$ cat config.mk
export PLATFORM = ihp-sg13g2
export DESIGN_NAME = rbr_to_bin_conv_flat
export DESIGN_NICKNAME = d
export VERILOG_FILES = /design/src/rtl/rbr_to_bin_conv_if.sv /design/src/rtl/rbr_to_bin_conv.sv /design/src/flat_wrapper.sv
export SDC_FILE = /design/constraint.sdc
export NUM_CORES = 1
export LEC_CHECK = 0
export BUFFER_PORTS_ARGS = -buffer_cell sg13g2_buf_2
export CORE_ASPECT_RATIO = 1.5
export CORE_UTILIZATION = 32
export CTS_BUF_LIST = sg13g2_buf_8 sg13g2_buf_16
export CTS_CLUSTER_DIAMETER = 100
export DETAILED_ROUTE_END_ITERATION = 16
export GPL_ROUTABILITY_DRIVEN = 0
export PLACE_DENSITY = 0.63
export SLEW_MARGIN = 20
export SYNTH_ARGS = -nofsm -noshare
export SYNTH_HDL_FRONTEND = slang
export SYNTH_SLANG_ARGS = --single-unit
$ cat constraint.sdc
create_clock -name clk -period 2.87 [get_ports clk]
set_input_delay 0.1435 -clock clk [delete_from_list [all_inputs] [get_ports clk]]
set_output_delay 0.1435 -clock clk [all_outputs]
set_load 0.01 [all_outputs]
$ cat src/rtl/rbr_to_bin_conv_if.sv
// Handshake bundle for the RBR-to-binary converter: operand in, W+1 bit result out.
interface rbr_to_bin_conv_if #(
  parameter int W = 64
);
  logic           in_valid;
  logic           in_ready;
  logic [2*W-1:0] x;
  logic           out_valid;
  logic           out_ready;
  logic [W:0]     y;
  logic           y_zero;

  modport master (
    output in_valid, x, out_ready,
    input  in_ready, out_valid, y, y_zero
  );

  modport slave (
    input  in_valid, x, out_ready,
    output in_ready, out_valid, y, y_zero
  );
endinterface

$ cat src/rtl/rbr_to_bin_conv.sv
// Iterative RBR -> two's complement converter, CW digits per cycle, result after W/CW cycles.
// Result is held in DONE until out_ready; in_ready is combinational from out_ready there.
module rbr_to_bin_conv #(
  parameter int W  = 64,
  parameter int CW = 16
) (
  input  logic              clk,
  input  logic              arst_n,
  rbr_to_bin_conv_if.slave  bus
);

  localparam int NSTEPS = W / CW;
  localparam int SW     = (NSTEPS > 1) ? $clog2(NSTEPS) : 1;
  localparam logic [SW-1:0] LAST_STEP = SW'(NSTEPS - 1);

  if ((W % CW) != 0) begin : g_cw_check
    $error("rbr_to_bin_conv: W must be a multiple of CW");
  end

  typedef enum logic [1:0] {
    S_IDLE,
    S_CONV,
    S_DONE
  } state_t;

  state_t        state_q;
  logic [W-1:0]  p_q;
  logic [W-1:0]  n_q;
  logic          carry_q;
  logic [SW-1:0] step_q;
  logic [W:0]    y_q;
  logic          y_zero_q;
  logic          out_valid_q;

  logic [W-1:0]  p_d;
  logic [W-1:0]  n_d;
  logic [CW-1:0] p_chunk;
  logic [CW-1:0] n_chunk;
  logic [CW:0]   sum_d;
  logic [W:0]    y_d;
  logic          accept;

  // Split digits into positive / negative bit vectors; 01 and 10 land in neither.
  always_comb begin
    p_d = '0;
    n_d = '0;
    for (int i = 0; i < W; i++) begin
      p_d[i] = bus.x[2*i+1] & bus.x[2*i];
      n_d[i] = ~bus.x[2*i+1] & ~bus.x[2*i];
    end
  end

  // P - N computed as P + ~N + 1, one chunk per cycle with the carry rippling between chunks.
  always_comb begin
    p_chunk = p_q[int'(step_q)*CW +: CW];
    n_chunk = n_q[int'(step_q)*CW +: CW];
    sum_d   = {1'b0, p_chunk} + {1'b0, ~n_chunk} + {{CW{1'b0}}, carry_q};
    y_d     = y_q;
    y_d[int'(step_q)*CW +: CW] = sum_d[CW-1:0];
    y_d[W]  = ~sum_d[CW];
  end

  assign bus.in_ready  = arst_n & ((state_q == S_IDLE) |
                                   ((state_q == S_DONE) & bus.out_ready));
  assign accept        = bus.in_valid & bus.in_ready;
  assign bus.out_valid = out_valid_q;
  assign bus.y         = y_q;
  assign bus.y_zero    = y_zero_q;

  always_ff @(posedge clk or negedge arst_n) begin
    if (!arst_n) begin
      state_q     <= S_IDLE;
      p_q         <= '0;
      n_q         <= '0;
      carry_q     <= 1'b1;
      step_q      <= '0;
      y_q         <= '0;
      y_zero_q    <= 1'b0;
      out_valid_q <= 1'b0;
    end else begin
      case (state_q)
        S_IDLE: begin
          if (accept) begin
            p_q     <= p_d;
            n_q     <= n_d;
            carry_q <= 1'b1;
            step_q  <= '0;
            state_q <= S_CONV;
          end
        end
        S_CONV: begin
          carry_q <= sum_d[CW];
          if (step_q == LAST_STEP) begin
            y_q         <= y_d;
            y_zero_q    <= ~|y_d;
            out_valid_q <= 1'b1;
            state_q     <= S_DONE;
          end else begin
            y_q[int'(step_q)*CW +: CW] <= sum_d[CW-1:0];
            step_q <= step_q + 1'b1;
          end
        end
        S_DONE: begin
          if (bus.out_ready) begin
            out_valid_q <= 1'b0;
            // Back-to-back: the next operand is taken in the same cycle the result leaves.
            if (accept) begin
              p_q     <= p_d;
              n_q     <= n_d;
              carry_q <= 1'b1;
              step_q  <= '0;
              state_q <= S_CONV;
            end else begin
              state_q <= S_IDLE;
            end
          end
        end
        default: state_q <= S_IDLE;
      endcase
    end
  end

endmodule

$ cat src/flat_wrapper.sv
// flat-port wrapper written by rule: the top's interface ports become plain ports
module rbr_to_bin_conv_flat 
#(
  parameter int W  = 64,
  parameter int CW = 16
)
  (clk, arst_n, bus_in_valid, bus_x, bus_out_ready, bus_in_ready, bus_out_valid, bus_y, bus_y_zero);
  rbr_to_bin_conv_if #(.W(W)) bus_i ();
  input  logic clk;
  input  logic arst_n;
  input wire logic [$bits(bus_i.in_valid)-1:0] bus_in_valid;
  input wire logic [$bits(bus_i.x)-1:0] bus_x;
  input wire logic [$bits(bus_i.out_ready)-1:0] bus_out_ready;
  output wire logic [$bits(bus_i.in_ready)-1:0] bus_in_ready;
  output wire logic [$bits(bus_i.out_valid)-1:0] bus_out_valid;
  output wire logic [$bits(bus_i.y)-1:0] bus_y;
  output wire logic [$bits(bus_i.y_zero)-1:0] bus_y_zero;
  assign bus_i.in_valid = bus_in_valid;
  assign bus_i.x = bus_x;
  assign bus_i.out_ready = bus_out_ready;
  assign bus_in_ready = bus_i.in_ready;
  assign bus_out_valid = bus_i.out_valid;
  assign bus_y = bus_i.y;
  assign bus_y_zero = bus_i.y_zero;
  rbr_to_bin_conv #(.W(W), .CW(CW)) u_core (.clk(clk), .arst_n(arst_n), .bus(bus_i));
endmodule
==> results.txt, run 1 <==
TAP cells: 0
Buf/Inv on CP: 2
Drt drc: 0
Share of cells above drive strength 1: 18.6%
Yosys top cell by area: dfrbpq_1
Max_cap viols: 0
Crit path max-delay family: compound AO/OA/AOI/OAI gates
Gate Count Post-Synth: 1004
Wirelength per Cell: 31.3 um
Port bufs: 199
Unrepaired setup endpoints after global routing: no
Area growth syn-to-layout: 29.5%
Clock latency on the worst-skew pair: 0.29 ns
Grt total ovfl: 0
Slowest library cell on the worst path: dfrbpq_1
Period utilization: 90.4%
Status: finished, violations left
Cell area after synthesis: 18500 um2
Horiz. Die Dim: 232 um
Tmin final: 2.60 ns
Drt initial violations: 491
Critical Path RT: 3.03 ns
H-tree depth: 5
Total track usage: 7.51%
Worst setup EP type: flip-flop
Initial antenna violation count: 0
ANT nets after route: 0
Worst slew pin tran: 0.424 ns
Crit path launch type: flip-flop
Die Area: 76400 um2
Final setup viols: 0
Nets: 1513
Share of the synthesized area in the top cell type: 52.8%
Prevailing post-synth register cell: dfrbpq_1
Setup Skew: 0.00638 ns
Synth area leaders: dfrbpq_1 (53%), mux4_1 (6.6%), o21ai_1 (5.7%)
Post-synthesis sequential area ratio: 52.8%
Failing checks: max-fanout violations
CP peak stage delay: 0.34 ns
Number of global-route vias before repair: 9318
Fill cells: 3378
Clk pin slew, worst setup/hold paths: 0.02 ns
Pin count of the biggest net entering global routing: 17
CTS sink cnt: 200
Longest Clk Path Bufs: 3
Vias/cell: 6.25
IO Pins: 200
Cell Rows: 77
CP arrival: 2.76 ns
Fmax: 0.385 GHz
Hold Vio Cnt, Final: 0
Worst Path Class, Setup: reg -> reg
Syn Area/Cell: 18.5 um2
Fin cells: 1387
Final setup TNS: 0 ns
Slew HR: 83.1%
Routed vias: 8667
Antenna cells: 0
Syn Nets: 1136
Routed WL: 43400 um
Die H: 330 um
HP Class: in -> reg
Yosys cell types: 34
Top-count cell post-synth: dfrbpq_1
Most frequent CP cell: o21ai_1
Synth Register Bits: 200
Pre-antenna DRT Iters: 4
CTS root buf: buf_16
Max Slew Vio Count: 0
Detail Placement HPWL: 34300 um
Worst path cell trace: buf_2 -> buf_4 -> mux4_1 -> nand2b_1 -> nand2_1 -> or3_1 -> a21oi_2 -> o21ai_1 -> a221oi_1 -> nor2_1 -> a221oi_1 -> o21ai_1 -> o21ai_1
CTS buffer count: 49
Initial Utilization: 32.5%
Post-synth top cells: dfrbpq_1 (200), o21ai_1 (117), inv_1 (83)
Critical-path maximum fanout: 8
CTS tree: built
Synth warn: 1
Max-fanout violation count: 1
Placed instance count: 1264
Core area: 57000 um2
First-pass GRT wire length: 65700 um
## metrics by stage
stage	utilization [%]	setup WS [ns]	area, um2	hold slack [ns]
finish	42.1	0.275	24000	0.0364
global route	42.1	0.00656	24000	0.00206
CTS	42.0	0.222	23900	0.000581
detailed placement	36.3	0.259	20700	0.286
global placement	36.3	0.337	20700	0.285
floorplan	-	0.717	18500	0.241
## logic make-up after synthesis
group / count (synthesis) / share of synthesized area, %
AO/OA/AOI/OAI: 233 / 13.1
buffers and inverters: 142 / 5.52
XOR/XNOR: 22 / 1.72
AND/OR/NAND/NOR: 331 / 15.9
multiplexers: 76 / 10.9
flip-flops: 200 / 52.8
## layout by cell type, fill, tap and decap left out, drive strengths merged, types with 44 or more instances in the layout
cell,Yosys,layout
buf,59,370
mux2,44,44
inv,83,91
nand3,72,72
dlygate4sd3,0,64
o21ai,117,117
a21o,70,70
nor3,80,80
nor2,46,46
dfrbpq,200,200
## flip-flops by register name, summed over array words and instances (netlist names)
signal / count
u_core.n_q: 64
u_core.bus.y_zero: 1
u_core.step_q: 2
u_core.carry_q: 1
u_core.bus.out_valid: 1
u_core.p_q: 64
u_core.state_q: 2
u_core.bus.y: 65
## path summary, 6_finish.rpt
check / startpoint / end / slack [ns] / cells past startpoint
hold reg to reg: u_core.bus.y[50]$_DFFE_PN0P_ / u_core.bus.y[50]$_DFFE_PN0P_ / 0.29 / 2
setup / recovery: u_core.step_q[0]$_DFFE_PN0P_ / u_core.bus.y_zero$_DFFE_PN0P_ / 0.27 / 13
setup reg to reg: u_core.step_q[0]$_DFFE_PN0P_ / u_core.bus.y_zero$_DFFE_PN0P_ / 0.27 / 13
hold / removal: bus_x[61] / u_core.p_q[30]$_DFFE_PN0P_ / 0.04 / 3
max in group asynchronous: arst_n / u_core.bus.y[12]$_DFFE_PN0P_ / 1.77 / 5
min in group asynchronous: arst_n / u_core.bus.y[26]$_DFFE_PN0P_ / 0.12 / 1
## worst min-delay path, cell delays in order
cell	delay [ns]
buf_2	0.06
nand3_1	0.04
o21ai_1	0.04
## final cells by class
class | count | area [um2] | area share, %
Multi-Input combinational cell | 662 | 7720 | 32.2
Inverter | 83 | 452 | 1.88
Timing Repair Buffer | 385 | 3770 | 15.7
Clock buffer | 49 | 2220 | 9.26
Sequential cell | 200 | 9800 | 40.8
Clock inverter | 8 | 43.5 | 0.181
## layer usage
layer	GRT usage [%]	wire [um]	vias up
Metal1	-	-	4516
Metal3	12.1	19700	150
Metal5	0	0	-
Metal4	0.287	1120	0
Metal2	18.4	22500	4001
## timing repair
action,CTS,global route
hold buffers,61,3
endpoints found under the setup margin,0,1
hold endpoints to repair,32,3
setup buffers,0,2
gates resized for setup,0,0
Power of run 1 is not shown: default switching activity piles up to over one toggle a cycle in this logic, so the estimate is an artifact.
==> run 2, diff against run 1 <==
--- a/config.mk
+++ b/config.mk
@@ -6,12 +6,14 @@
 export NUM_CORES = 1
 export LEC_CHECK = 0
 export BUFFER_PORTS_ARGS = -buffer_cell sg13g2_buf_2
+export CAP_MARGIN = 20
 export CORE_ASPECT_RATIO = 1.5
 export CORE_UTILIZATION = 32
 export CTS_BUF_LIST = sg13g2_buf_8 sg13g2_buf_16
 export CTS_CLUSTER_DIAMETER = 100
 export DETAILED_ROUTE_END_ITERATION = 16
 export GPL_ROUTABILITY_DRIVEN = 0
+export MAX_ROUTING_LAYER = Metal4
 export PLACE_DENSITY = 0.63
 export SLEW_MARGIN = 20
 export SYNTH_ARGS = -nofsm -noshare
==> run 2 against run 1 <==
Compared with the run above: the run still ends with max-fanout violations unresolved; worst setup slack worse by 0.031 ns; design area is 0.11% lower; fmax shrank 1.2%; largest cell class unchanged.
==> results.txt, run 2 (synthesized netlist as in run 1, its figures left out) <==
Status: finished, violations left
Failing checks: max-fanout violations
Most frequent cells in the layout: buf_2 (202), dfrbpq_1 (200), o21ai_1 (117)
HP Class: in -> reg
Pre-antenna DRT Iters: 4 (unchanged)
Routed vias: 8712 (+0.52%)
Area growth syn-to-layout: 29.4%
Final worst slack: 0.244 ns (-0.0311 ns)
Number of global-route vias before repair: 9377 (+0.63%)
CTS sink cnt: 200 (unchanged)
Crit path launch type: flip-flop
IO Pins: 200 (unchanged)
Initial Utilization: 32.5% (unchanged)
Total track usage: 10.4% (+2.9 points)
Period utilization: 91.5% (+1.1 points)
CTS buffer count: 49 (unchanged)
ANT nets after route: 0 (unchanged)
Core area: 57000 um2 (unchanged)
Most common cell after layout, fill and taps aside: buf_2
Worst setup EP type: flip-flop
Critical-path maximum fanout: 8 (unchanged)
Longest Clk Path Bufs: 3 (unchanged)
Slew HR: 83.3% (+0.18 points)
Detail Placement HPWL: 34300 um (unchanged)
Tmin final: 2.63 ns (+0.0311 ns)
Max Slew Vio Count: 0 (unchanged)
GR Metal3 Demand/Resource: 12.1% (about the same)
Cell Rows: 77 (unchanged)
Dpl ws: 0.259 ns (unchanged)
Grt total ovfl: 0 (unchanged)
Setup Skew: 0.00714 ns (+0.000764 ns)
Routed WL: 43400 um (about the same)
Port bufs: 199 (unchanged)
Final Util: 42.1% (-0.045 points)
CP arrival: 2.79 ns (+0.03 ns)
Final setup viols: 0 (unchanged)
Max FFs per register: 65 (unchanged)
Initial antenna violation count: 0 (unchanged)
Worst slew pin tran: 0.419 ns (-0.00457 ns)
Fmax: 0.381 GHz (-1.2%)
Worst Path Class, Setup: reg -> reg
Horiz. Die Dim: 232 um (unchanged)
GRT busiest layer: Metal2
Antenna cells: 0 (unchanged)
Hold Vio Cnt, Final: 0 (unchanged)
TAP cells: 0 (unchanged)
Global Route Metal2 Usage: 18.3% (-0.046 points)
Nets: 1511 (-0.13%)
Share of cells above drive strength 1: 18.6% (-0.045 points)
Final setup TNS: 0 ns (unchanged)
Clk pin slew, worst setup/hold paths: 0.02 ns (about the same)
CTS root buf: buf_16
Critical Path RT: 3.03 ns (about the same)
Grt Metal4 use: 0.287% (unchanged)
Clock latency on the worst-skew pair: 0.29 ns (about the same)
First-pass GRT wire length: 65800 um (about the same)
Wirelength per Cell: 31.3 um (+0.11%)
CTS tree: built
Die Area: 76400 um2 (unchanged)
Drt initial violations: 475 (-3.3%)
Unrepaired setup endpoints after global routing: no
Pin count of the biggest net entering global routing: 17 (unchanged)
Drt drc: 0 (unchanged)
H-tree depth: 5 (unchanged)
Max-fanout violation count: 1 (unchanged)
Vias/cell: 6.29 (+0.66%)
Fill cells: 3385 (+0.21%)
Die H: 330 um (unchanged)
Max_cap viols: 0 (unchanged)
==> run 2: cell type report <==
type	count	area [um2]	area share, %
Inverter	83	452	1.88
Multi-Input combinational cell	662	7720	32.2
Clock inverter	8	43.5	0.182
Timing Repair Buffer	383	3750	15.6
Sequential cell	200	9800	40.8
Clock buffer	49	2220	9.27
==> run 2: what timing repair did <==
action,4_1_cts,5_1_grt
setup buffers,0,1
hold endpoints to repair,32,2
endpoints found under the setup margin,0,1
hold buffers,61,2
resized for setup,0,0
==> run 2: layer usage <==
layer	routed length, um	vias up
Metal5	0	-
Metal4	1050	0
Metal3	19700	157
Metal2	22600	4042
Metal1	-	4513
==> run 2: through the flow <==
stage,cells,area [um2],hold slack (ns)
after global routing,1385,24000,-0.000215
after floorplan,1004,18500,0.241
after global placement,1264,20700,0.285
final,1385,24000,0.0344
after detailed placement,1264,20700,0.286
after CTS,1382,23900,0.000581
==> run 2: worst paths after layout <==
path	startpoint	endpoint	slack, ns	cells past startpoint
worst max-delay path	u_core.step_q[0]$_DFFE_PN0P_	u_core.bus.y_zero$_DFFE_PN0P_	0.24	13
worst min-delay path	bus_x[71]	u_core.p_q[35]$_DFFE_PN0P_	0.03	3
worst max register to register	u_core.step_q[0]$_DFFE_PN0P_	u_core.bus.y_zero$_DFFE_PN0P_	0.24	13
worst min register to register	u_core.bus.y[50]$_DFFE_PN0P_	u_core.bus.y[50]$_DFFE_PN0P_	0.29	2
max in group asynchronous	arst_n	u_core.bus.y[44]$_DFFE_PN0P_	1.78	5
min in group asynchronous	arst_n	u_core.bus.y[26]$_DFFE_PN0P_	0.12	1
==> run 2: critical path, stage by stage, from the launching register on <==
cell,delay [ns]
dfrbpq_1,0.35
buf_2,0.24
buf_4,0.19
mux4_1,0.29
nand2b_1,0.08
nand2_1,0.06
or3_1,0.18
a21oi_2,0.17
o21ai_1,0.18
a221oi_1,0.32
nor2_1,0.11
a221oi_1,0.18
o21ai_1,0.08
o21ai_1,0.09
Power of run 2 is left out for the same reason.
==> run 3, diff against run 2 <==
--- a/config.mk
+++ b/config.mk
@@ -13,8 +13,9 @@
 export CTS_CLUSTER_DIAMETER = 100
 export DETAILED_ROUTE_END_ITERATION = 16
 export GPL_ROUTABILITY_DRIVEN = 0
+export GPL_TIMING_DRIVEN = 1
 export MAX_ROUTING_LAYER = Metal4
-export PLACE_DENSITY = 0.63
+export PLACE_DENSITY = 0.53
 export SLEW_MARGIN = 20
 export SYNTH_ARGS = -nofsm -noshare
 export SYNTH_HDL_FRONTEND = slang
==> run 3 against run 2 <==
Compared with the run above: the run still ends with max-fanout violations unresolved; critical path depth unchanged; non-clock buffer count shrank 9; die area did not move; global-route usage is 0.22 points higher; worst setup slack better by 0.037 ns; cell count decreased by 0.65%; flip-flop and latch count unchanged; core utilization is 0.089 points lower; via count about the same; clock-buffer cell count stayed put; design area shrank 0.21%; critical endpoint unchanged; highest routed layer unchanged.
==> results.txt, run 3 (synthesized netlist as in run 1, its figures left out) <==
Status: finished, violations left
Failing checks: max-fanout violations
Detail Placement HPWL: 35400 um (+3.4%)
Max FFs per register: 65 (unchanged)
Multi-input logic area: 7720 um2 (unchanged)
Final setup viols: 0 (unchanged)
Slew HR: 80.6% (-2.6 points)
Period utilization: 90.2% (-1.3 points)
Post-CTS sizing: 0 (unchanged)
Antenna cells: 0 (unchanged)
CP arrival: 2.76 ns (-0.03 ns)
Most frequent cells in the layout: buf_2 (204), dfrbpq_1 (200), o21ai_1 (117)
Vias/cell: 6.33 (+0.63%)
HP Class: in -> reg
Placed cell areas: 20600 um2 (-0.37%)
Clock latency on the worst-skew pair: 0.29 ns (about the same)
Area growth syn-to-layout: 29.1%
Critical-path maximum fanout: 7 (-1)
Final Util: 42.0% (-0.089 points)
Port bufs: 199 (unchanged)
Initial Utilization: 32.5% (unchanged)
Most common cell after layout, fill and taps aside: buf_2
Core area: 57000 um2 (unchanged)
Pre-antenna DRT Iters: 6 (+2)
Pin count of the biggest net entering global routing: 17 (unchanged)
Crit path launch type: flip-flop
Worst Path Class, Setup: reg -> reg
Max_cap viols: 0 (unchanged)
Grt total ovfl: 0 (unchanged)
Hold Vio Cnt, Final: 0 (unchanged)
Drt initial violations: 419 (-12%)
IO Pins: 200 (unchanged)
Unrepaired setup endpoints after global routing: no
Routed vias: 8710 (-0.023%)
Die H: 330 um (unchanged)
Total track usage: 10.6% (+0.22 points)
Longest Clk Path Bufs: 3 (unchanged)
Max-fanout violation count: 1 (unchanged)
Number of global-route vias before repair: 9128 (-2.7%)
Fmax: 0.386 GHz (+1.4%)
Tmin final: 2.59 ns (-0.0375 ns)
CTS tree: built
Final Instance Area: 23900 um2 (-0.21%)
CTS Hold Bufs: 60 (-1.6%)
ANT nets after route: 0 (unchanged)
Max Slew Vio Count: 0 (unchanged)
Cell Rows: 77 (unchanged)
Metal4 WL post-DR: 1020 um (-2.3%)
Clk pin slew, worst setup/hold paths: 0.02 ns (about the same)
First-pass GRT wire length: 66400 um (+0.93%)
Die Area: 76400 um2 (unchanged)
Fill cells: 3443 (+1.7%)
Routed WL: 44500 um (+2.6%)
Final setup TNS: 0 ns (unchanged)
Wire length on Metal2: 23300 um (+3.3%)
TAP cells: 0 (unchanged)
Initial antenna violation count: 0 (unchanged)
CTS root buf: buf_16
Register Area: 9800 um2 (unchanged)
Worst slew pin tran: 0.486 ns (+0.0663 ns)
Critical Path RT: 3.04 ns (about the same)
CTS buffer count: 49 (unchanged)
Wirelength per Cell: 32.3 um (+3.2%)
Drt drc: 0 (unchanged)
Worst setup EP type: flip-flop
Setup Skew: 0.00593 ns (-0.00121 ns)
Share of cells above drive strength 1: 18.8% (+0.19 points)
Metal3 wire length: 20100 um (+2.0%)
Nets: 1502 (-0.60%)
H-tree depth: 5 (unchanged)
CTS sink cnt: 200 (unchanged)
Horiz. Die Dim: 232 um (unchanged)
Postcts setup bufs: 0 (unchanged)
-- run 3: area by class of cell --
type | count | area share, %
repair buffers | 374 | 15.4
clock buffers | 49 | 9.29
flip-flops and latches | 200 | 40.9
inverters | 83 | 1.89
clock inverters | 8 | 0.182
multi-input cells | 662 | 32.3
-- run 3: metrics by stage --
step                cells  setup WS (ns)  hold WS, ns
global route         1376         0.0396    0.0000828
global placement     1254          0.319        0.282
detailed placement   1254          0.258        0.281
floorplan            1004          0.717        0.241
finish               1376          0.281       0.0321
CTS                  1371          0.257     0.000413
-- run 3: per-layer routing --
metal / global-route usage, % / part of all wire, %
Metal5: - / 0
Metal3: 12.3 / 45
Metal2: 19.1 / 53
Metal4: 0.0172 / 2.3
-- run 3: final timing paths --
| check | from | end | slack, ns | cells past startpoint |
|---|---|---|---|---|
| max in group asynchronous | arst_n | u_core.p_q[28]$_DFFE_PN0P_ | 1.28 | 7 |
| min reg2reg | u_core.bus.y[53]$_DFFE_PN0P_ | u_core.bus.y[53]$_DFFE_PN0P_ | 0.28 | 2 |
| max reg2reg | u_core.step_q[0]$_DFFE_PN0P_ | u_core.bus.y_zero$_DFFE_PN0P_ | 0.28 | 13 |
| min in group asynchronous | arst_n | u_core.n_q[2]$_DFFE_PN0P_ | 0.11 | 1 |
| max | u_core.step_q[0]$_DFFE_PN0P_ | u_core.bus.y_zero$_DFFE_PN0P_ | 0.28 | 13 |
| min | bus_x[74] | u_core.p_q[37]$_DFFE_PN0P_ | 0.03 | 3 |
-- run 3: critical path, stage by stage, from the launching register on --
cell,delay [ns]
dfrbpq_1,0.20
buf_2,0.19
buf_2,0.18
buf_2,0.20
mux4_1,0.33
xor2_1,0.17
or2_1,0.17
o21ai_1,0.11
o21ai_1,0.14
a221oi_1,0.31
nor2_1,0.10
a221oi_1,0.20
o21ai_1,0.08
o21ai_1,0.08
Power of run 3 is left out for the same reason.
